**config.mk**
```make
export PLATFORM = asap7
export DESIGN_NAME = alu_issue_ctrl
export DESIGN_NICKNAME = d
export VERILOG_FILES = /design/src/rtl/alu_issue_ctrl.sv
export SDC_FILE = /design/constraint.sdc
export NUM_CORES = 1
export LEC_CHECK = 0
export BUFFER_PORTS_ARGS = -buffer_cell BUFx2_ASAP7_75t_R
export CAP_MARGIN = 15
export CORE_MARGIN = 1.5
export CORE_UTILIZATION = 40
export CORNER = TC
export CTS_CLUSTER_SIZE = 24
export DETAILED_ROUTE_END_ITERATION = 16
export SLEW_MARGIN = 20
export SYNTH_ARGS = -nofsm -noshare
export SYNTH_HDL_FRONTEND = slang
export SYNTH_SLANG_ARGS = --single-unit
```
**constraint.sdc**
```tcl
# times in ps, capacitances in fF
create_clock -name clk -period 319 [get_ports clk]
set_clock_uncertainty 10 [all_clocks]
set_input_delay 47.85 -clock clk [delete_from_list [all_inputs] [get_ports clk]]
set_output_delay 47.85 -clock clk [all_outputs]
set_load 2 [all_outputs]
```
**src/rtl/alu_issue_ctrl.sv**
```systemverilog
// alu_issue_ctrl: issues tagged commands to a one-cycle ALU, screens
// illegal operations and returns results in order through a response FIFO.
module alu_issue_ctrl #(
    parameter int DATA_W     = 4,
    parameter int TAG_W      = 4,
    parameter int FIFO_DEPTH = 4
) (
    input  logic                  clk,
    input  logic                  rst,
    input  logic                  cmd_valid,
    output logic                  cmd_ready,
    input  logic [2:0]            cmd_opcode,
    input  logic                  cmd_signed,
    input  logic [DATA_W-1:0]     cmd_a,
    input  logic [DATA_W-1:0]     cmd_b,
    input  logic [TAG_W-1:0]      cmd_tag,
    output logic [3+2*DATA_W:0]   iw,
    input  logic [DATA_W-1:0]     alu_out,
    output logic                  rsp_valid,
    input  logic                  rsp_ready,
    output logic [DATA_W-1:0]     rsp_data,
    output logic [TAG_W-1:0]      rsp_tag,
    output logic                  rsp_err
);

    localparam int PW = (FIFO_DEPTH > 1) ? $clog2(FIFO_DEPTH) : 1;
    localparam int CW = $clog2(FIFO_DEPTH + 1);
    localparam logic [2:0] OP_DIV = 3'd3;
    localparam logic [DATA_W-1:0] MOST_NEG = {1'b1, {(DATA_W-1){1'b0}}};

    logic              s1_valid, s2_valid;
    logic              s1_err, s2_err;
    logic [TAG_W-1:0]  s1_tag, s2_tag;
    logic [PW-1:0]     wr_ptr, rd_ptr;
    logic [CW-1:0]     count;
    logic [CW:0]       credit_used;
    logic              accept, cmd_err, push, pop;

    logic [DATA_W-1:0] fifo_data [FIFO_DEPTH];
    logic [TAG_W-1:0]  fifo_tag  [FIFO_DEPTH];
    logic              fifo_err  [FIFO_DEPTH];

    function automatic logic [PW-1:0] next_ptr(input logic [PW-1:0] p);
        return (p == PW'(FIFO_DEPTH - 1)) ? '0 : p + PW'(1);
    endfunction

    // Every in-flight command holds a FIFO slot, so the FIFO cannot overflow.
    assign credit_used = (CW+1)'(count) + (CW+1)'(s1_valid)
                       + (CW+1)'(s2_valid);
    assign cmd_ready   = !rst && (credit_used < (CW+1)'(FIFO_DEPTH));
    assign accept      = cmd_valid && cmd_ready;

    assign cmd_err = cmd_opcode[2]
                   || (cmd_opcode == OP_DIV && cmd_b == '0)
                   || (cmd_opcode == OP_DIV && cmd_signed
                       && cmd_a == MOST_NEG && cmd_b == '1);

    assign push      = s2_valid;
    assign rsp_valid = (count != '0);
    assign pop       = rsp_valid && rsp_ready;

    assign rsp_data = rsp_valid ? fifo_data[rd_ptr] : '0;
    assign rsp_tag  = rsp_valid ? fifo_tag[rd_ptr]  : '0;
    assign rsp_err  = rsp_valid ? fifo_err[rd_ptr]  : 1'b0;

    always_ff @(posedge clk) begin
        if (rst) begin
            iw       <= '0;
            s1_valid <= 1'b0;
            s2_valid <= 1'b0;
            s1_tag   <= '0;
            s1_err   <= 1'b0;
            s2_tag   <= '0;
            s2_err   <= 1'b0;
            wr_ptr   <= '0;
            rd_ptr   <= '0;
            count    <= '0;
        end else begin
            s1_valid <= accept;
            if (accept) begin
                // Illegal ops become a harmless ADD 0+0 but keep their slot.
                iw     <= cmd_err ? '0
                                  : {cmd_opcode, cmd_signed, cmd_a, cmd_b};
                s1_tag <= cmd_tag;
                s1_err <= cmd_err;
            end
            s2_valid <= s1_valid;
            s2_tag   <= s1_tag;
            s2_err   <= s1_err;
            if (push) begin
                wr_ptr <= next_ptr(wr_ptr);
            end
            if (pop) begin
                rd_ptr <= next_ptr(rd_ptr);
            end
            if (push && !pop) begin
                count <= count + CW'(1);
            end else if (pop && !push) begin
                count <= count - CW'(1);
            end
        end
    end

    always_ff @(posedge clk) begin
        if (!rst && push) begin
            fifo_data[wr_ptr] <= s2_err ? '0 : alu_out;
            fifo_tag[wr_ptr]  <= s2_tag;
            fifo_err[wr_ptr]  <= s2_err;
        end
    end

endmodule
```
==> results of run 1 <==
sequential cells by signal, summed over array words and instances (netlist names), named ones only:
| signal | count |
|---|---|
| fifo_tag | 16 |
| fifo_err | 4 |
| s1_valid | 1 |
| s1_err | 1 |
| wr_ptr | 2 |
| iw | 11 |
| s1_tag | 4 |
| push | 1 |
| fifo_data | 16 |
| s2_tag | 4 |
| s2_err | 1 |
| rd_ptr | 2 |
| count | 3 |
cell usage after synthesis (5+ instances only):
cell type and instances:
BUFx2 21, OA21x2 33, AND4x1 13, AND2x2 15, AO32x1 10, AND3x1 8
OAI21x1 5, NAND2x1 50, NOR2x1 17, OA211x2 22, INVx1 49, DFFHQNx1 68
AO21x1 12
through the flow:
stage / instances / hold WS (ps) / worst slack [ps]
floorplan: 353 / 41.2 / 62.4
global placement: 459 / 42.6 / 37.3
detailed placement: 459 / 42.9 / 34.4
CTS: 475 / 6.08 / 1.58
global route: 480 / 4.04 / -6.12
finish: 480 / 7.54 / 4.12
worst register-to-register path: stages (launching register included):
cell	delay (ps)
DFFHQNx2	80
NOR3x1	31
OR5x2	84
BUFx3	40
AO32x1	34
timing repair:
item | 4_1_cts | 5_1_grt
pin swaps | 1 | 4
setup buffers | 1 | 1
cloned | 0 | 4
setup endpoints to repair | 10 | 10
gates resized for setup | 1 | 25
kinds of logic (layout without fill, tap and decap cells):
kind of cell           count (synthesis)  in the layout  synth area share [%]
XOR/XNOR                               5              5                  1.77
AO/OA/AOI/OAI                         86             86                  20.7
flip-flops                            68             68                  43.7
buffers and inverters                 76            125                  9.77
AND/OR/NAND/NOR                      117            117                  24.0
other                                  1              1                0.0964
path summary, 6_finish.rpt:
kind | start | slack, ps | to | cells after the start
setup / recovery | flop | 4 | rsp_tag[2] | 5
setup reg to reg | count[1] | 35 | iw[8] | 4
hold reg to reg | s1_err | 41 | s2_err | 1
hold / removal | cmd_tag[3] | 8 | s1_tag[3] | 2
power breakdown:
group	switching (W)	total [W]	internal (W)	leakage (nW)
sequential	0.0000245	0.000323	0.000299	15.4
combinational	0.0000863	0.000212	0.000126	31.0
clock	0.0000837	0.000159	0.0000751	1.70
metal layers:
| layer | share of wire, % | track usage (%) | routed length [µm] |
|---|---|---|---|
| M4 | 8.0 | 2.47 | 65 |
| M3 | 43 | 9.35 | 352 |
| M7 | 0 | 0 | 0 |
| M6 | 0 | 0 | 0 |
| M2 | 45 | 12.5 | 369 |
| M5 | 3.6 | 2.25 | 29 |
area by class of cell:
class / instances / area (µm²)
fill: 581 / 59.4
multi-input combinational: 208 / 21.2
sequential: 68 / 19.9
tie: 1 / 0.0437
clock buffer: 14 / 1.41
inverter: 49 / 2.14
timing repair buffer: 61 / 5.63
tap: 78 / 2.27
clock inverter: 1 / 0.0729
==> impl_metrics.py, run 1 <==
metrics = {
    "pwr": {
        "vdd_ir_drop_max_v": 0.00668,
        "power_w": 0.000694,
        "leakage_nw": 48.1,
        "powerDensity_nw_per_um2": 13200,
    },
    "sta": {
        "setup_tns_ps": 0,
        "hold_viol": 0,
        "finalCritPeriodShare_pct": 98.7,
        "post-route-min-period_ps": 315,
        "slew_headroom_pct": 63.4,
        "rsz0062_at_grt": "true",
        "worst_pin_slew_ps": 117,
        "setup_viol": 0,
        "drv_slew": 0,
        "fmax_mhz": 3180,
    },
    "synthesis": {
        "ys_seq_area_share_pct": 43.7,
        "synth.cell_area_um2": 45.4,
        "synth-main-ff-cell": "DFFHQNx1",
        "yosysWarnings": 1,
        "synthTopCellsByArea": "DFFHQNx1 (44%), NAND2x1 (9.6%), OA21x2 (7.4%)",
        "yosys.area.top_type_share_pct": 43.7,
        "avgSynthCellArea_um2": 0.129,
        "yosysTopAreaCell": "DFFHQNx1",
        "async_flop_share_pct": 0,
        "syn_nets": 377,
        "synth-seq-cells": 68,
        "ys_types": 29,
        "syn_inst": 353,
    },
    "placement": {
        "dp.final_hpwl_um": 548,
        "port_buffers": 45,
        "gp_congestion": 0.504,
        "placed_area_um2": 49.6,
    },
    "drt": {
        "via_count": 2964,
        "via_per_inst": 6.18,
        "drtPass1Iterations": 3,
        "routedWlPerCell_um": 1.70,
        "drc": 0,
        "drt_iter0_drc": 66,
        "wl_um": 816,
        "ant_nets": 0,
    },
    "global_route": {
        "grt_pass1_wl_um": 1270,
        "track_usage_pct": 5.39,
        "grt_pass1_vias": 2746,
        "overflow": 0,
        "grt_start_max_net_pins": 37,
    },
    "critical_path": {
        "critPathSlowestCell": "DFFHQNx2",
        "criticalPathCategory": "reg2out",
        "worstPathArrival_ps": 257,
        "cp_cell_sequence": "BUFx6f -> BUFx6f -> OA211x2 -> OA21x2 -> BUFx2",
        "critPathRequiredTime_ps": 261,
        "cp-start-kind": "flop",
        "slowest_delay_ps": 66,
        "crit_buf_inv": 3,
        "end_kind": "primary output",
        "cp_common_cell": "BUFx6f",
        "crit_fanout": 9,
        "critPathTopFamily": "buffers and inverters",
    },
    "outcome": {
        "status": "finished clean",
    },
    "floorplan": {
        "dieHeight_um": 13.7,
        "die-area_um2": 186,
        "pin_count": 47,
        "start_util_pct": 40.5,
        "row_count": 39,
        "core_region_area_um2": 112,
        "die_x_um": 13.7,
    },
    "layout": {
        "final_common_cell": "DFFHQNx1",
        "postLayoutCellArea_um2": 52.6,
        "syn2layout_area_growth_pct": 16.0,
        "drive_above_1_share_pct": 39.3,
        "final_cell_mix": "DFFHQNx1 (66), NAND2x1 (50), INVx1 (49)",
        "num_antenna_cells": 0,
        "fin_util_pct": 47.0,
        "final_nets": 422,
    },
    "clock_tree": {
        "ctsHoldBuffers": 0,
        "path_clk_slew_ps": 21,
        "cts_tree": "done",
        "root_buffer": "BUFx4",
        "htreeDepth": 3,
        "clock_latency_ps": 61,
        "clk_path_buf_depth": 2,
        "cts_made_buffers": 9,
        "clock_sinks": 68,
    },
    "run": {
        "maxCapViolations": 0,
    },
    "worst_hold_path": {
        "hp-class": "in2reg",
    },
}
Power figures use the tool's default switching activity.
==> run 2: changes to the inputs <==
REMOVE_ABC_BUFFERS = 1   (was default)
==> impl_metrics.py, run 2 (synthesized netlist as in run 1, its figures left out) <==
metrics = {
    "worst_hold_path": {
        "hp-class": "in2reg",
        "min-delay-start": "cmd_tag[0]",
        "hold_depth": 2,
        "whs_endpoint": "s1_tag[0]",
    },
    "global_route": {
        "grt_pass1_wl_um": 1260,
        "grt_pass1_vias": 2787,
        "m2_usage_pct": 11.7,
        "overflow": 0,
        "busiest_layer": "M2",
        "grt_use_m3_pct": 9.63,
        "grt_use_m4_pct": 2.97,
        "grt_start_max_net_pins": 37,
        "track_usage_pct": 5.36,
    },
    "critical_path": {
        "reg2reg_to": "s1_tag[2]",
        "crit_fanout": 36,
        "critPathRequiredTime_ps": 261,
        "criticalPathCategory": "reg2out",
        "reg2reg_depth": 4,
        "reg2reg_slack_ps": 38,
        "cp-start-kind": "flop",
        "regToRegStartpoint": "count[1]",
        "end_kind": "primary output",
        "worstPathArrival_ps": 252,
    },
    "layout": {
        "largestRegisters": "fifo_data: 16 flops, fifo_tag: 16 flops, iw: 11 flops",
        "num_antenna_cells": 0,
        "area.sequential_um2": 19.9,
        "fillerInstances": 582,
        "postLayoutCellArea_um2": 51.7,
        "final_nets": 418,
        "multi_input_area_um2": 21.3,
        "drive_above_1_share_pct": 38.8,
        "final_common_cell": "DFFHQNx1",
        "final_cell_mix": "DFFHQNx1 (66), NAND2x1 (50), INVx1 (49)",
        "syn2layout_area_growth_pct": 14.0,
    },
    "drt": {
        "drtPass1Iterations": 3,
        "drt_iter0_drc": 73,
        "routedWlPerCell_um": 1.65,
        "drc": 0,
        "via_per_inst": 6.19,
        "ant_nets": 0,
        "via_count": 2941,
        "wl_um": 786,
    },
    "clock_tree": {
        "root_buffer": "BUFx4",
        "cts_made_buffers": 9,
        "cts_tree": "done",
        "path_clk_slew_ps": 21,
        "clock_latency_ps": 62,
        "clock_sinks": 68,
        "clk_path_buf_depth": 2,
        "htreeDepth": 3,
    },
    "placement": {
        "placed_area_um2": 49.4,
        "gp_congestion": 0.507,
        "dp.final_hpwl_um": 548,
        "dp_slack_ps": 31.6,
        "port_buffers": 45,
    },
    "sta": {
        "hold_viol": 0,
        "fmax_mhz": 3230,
        "drv_slew": 0,
        "finalCritPeriodShare_pct": 97.2,
        "rsz0062_at_grt": "true",
        "setup_viol": 0,
        "slew_headroom_pct": 63.1,
        "worst_pin_slew_ps": 118,
        "post-route-min-period_ps": 310,
        "layout_setup_ws_ps": 9.05,
    },
    "run": {
        "maxCapViolations": 0,
    },
    "pwr": {
        "vdd_ir_drop_max_v": 0.00483,
        "leakage_nw": 45.2,
        "powerDensity_nw_per_um2": 13500,
    },
    "floorplan": {
        "core_region_area_um2": 112,
        "pin_count": 47,
        "start_util_pct": 40.5,
        "dieHeight_um": 13.7,
        "die-area_um2": 186,
        "row_count": 39,
        "die_x_um": 13.7,
    },
    "outcome": {
        "status": "finished clean",
    },
}
## run 2: changes by cell type in the layout (fill, tap and decap cells not counted), sizes merged
cell  delta
BUF      -4
INV      -1
## run 2: final cells by class
cell class | instances | share of cell area [%]
Clock buffer | 14 | 3.32
Timing Repair Buffer | 57 | 8.59
Tap cell | 78 | 4.40
Multi-Input combinational cell | 208 | 41.1
Tie cell | 1 | 0.0845
Inverter | 49 | 4.14
Sequential cell | 68 | 38.4
## run 2: worst max-delay path by stage
| stage | to | slack, ps | cells after the start |
|---|---|---|---|
| floorplan | s1_tag[0] | 14 | 4 |
| global placement | s1_tag[2] | 35 | 4 |
| detailed placement | s1_tag[0] | 32 | 4 |
| CTS | rsp_tag[3] | 2 | 5 |
| global route | rsp_tag[1] | -2 | 5 |
| finish | rsp_tag[0] | 9 | 5 |
## run 2: critical path, cell delays in order, from the launching register on
cell and delay [ps]:
DFFHQNx1 56, BUFx10 34, NAND2x1 12, OA211x2 36, OA21x2 24, BUFx2 21
## run 2: what timing repair did
item                                    4_1_cts  5_1_grt
gates resized for setup                       4        2
endpoints found under the setup margin       11        9
setup buffers                                 2        2
hold buffers                                  0        0
pin swaps                                     0        2
gates cloned                                  0        0
## run 2: metrics by stage
| step | power (W) | cells | TNS, ps | util [%] | hold WS, ps |
|---|---|---|---|---|---|
| floorplan | 0.000478 | 326 | 0 | - | 33.3 |
| global placement | 0.000521 | 457 | 0 | 44.1 | 42.8 |
| detailed placement | 0.000523 | 457 | 0 | 44.1 | 42.5 |
| CTS | 0.000703 | 473 | 0 | 46.0 | 5.58 |
| global route | 0.000722 | 475 | -6.25 | 46.2 | 2.93 |
| finish | 0.000698 | 475 | 0 | 46.2 | 7.15 |
## run 2: power by group
part           internal [W]  total [W]  switching [W]
clock             0.0000986   0.000181      0.0000828
combinational      0.000111   0.000192      0.0000812
sequential         0.000299   0.000325      0.0000253
## run 2: layer usage
metal / part of all wire [%] / routed length, µm
M4: 9.4 / 74
M6: 0 / 0
M3: 44 / 343
M7: 0 / 0
M5: 3.4 / 27
M2: 43 / 341
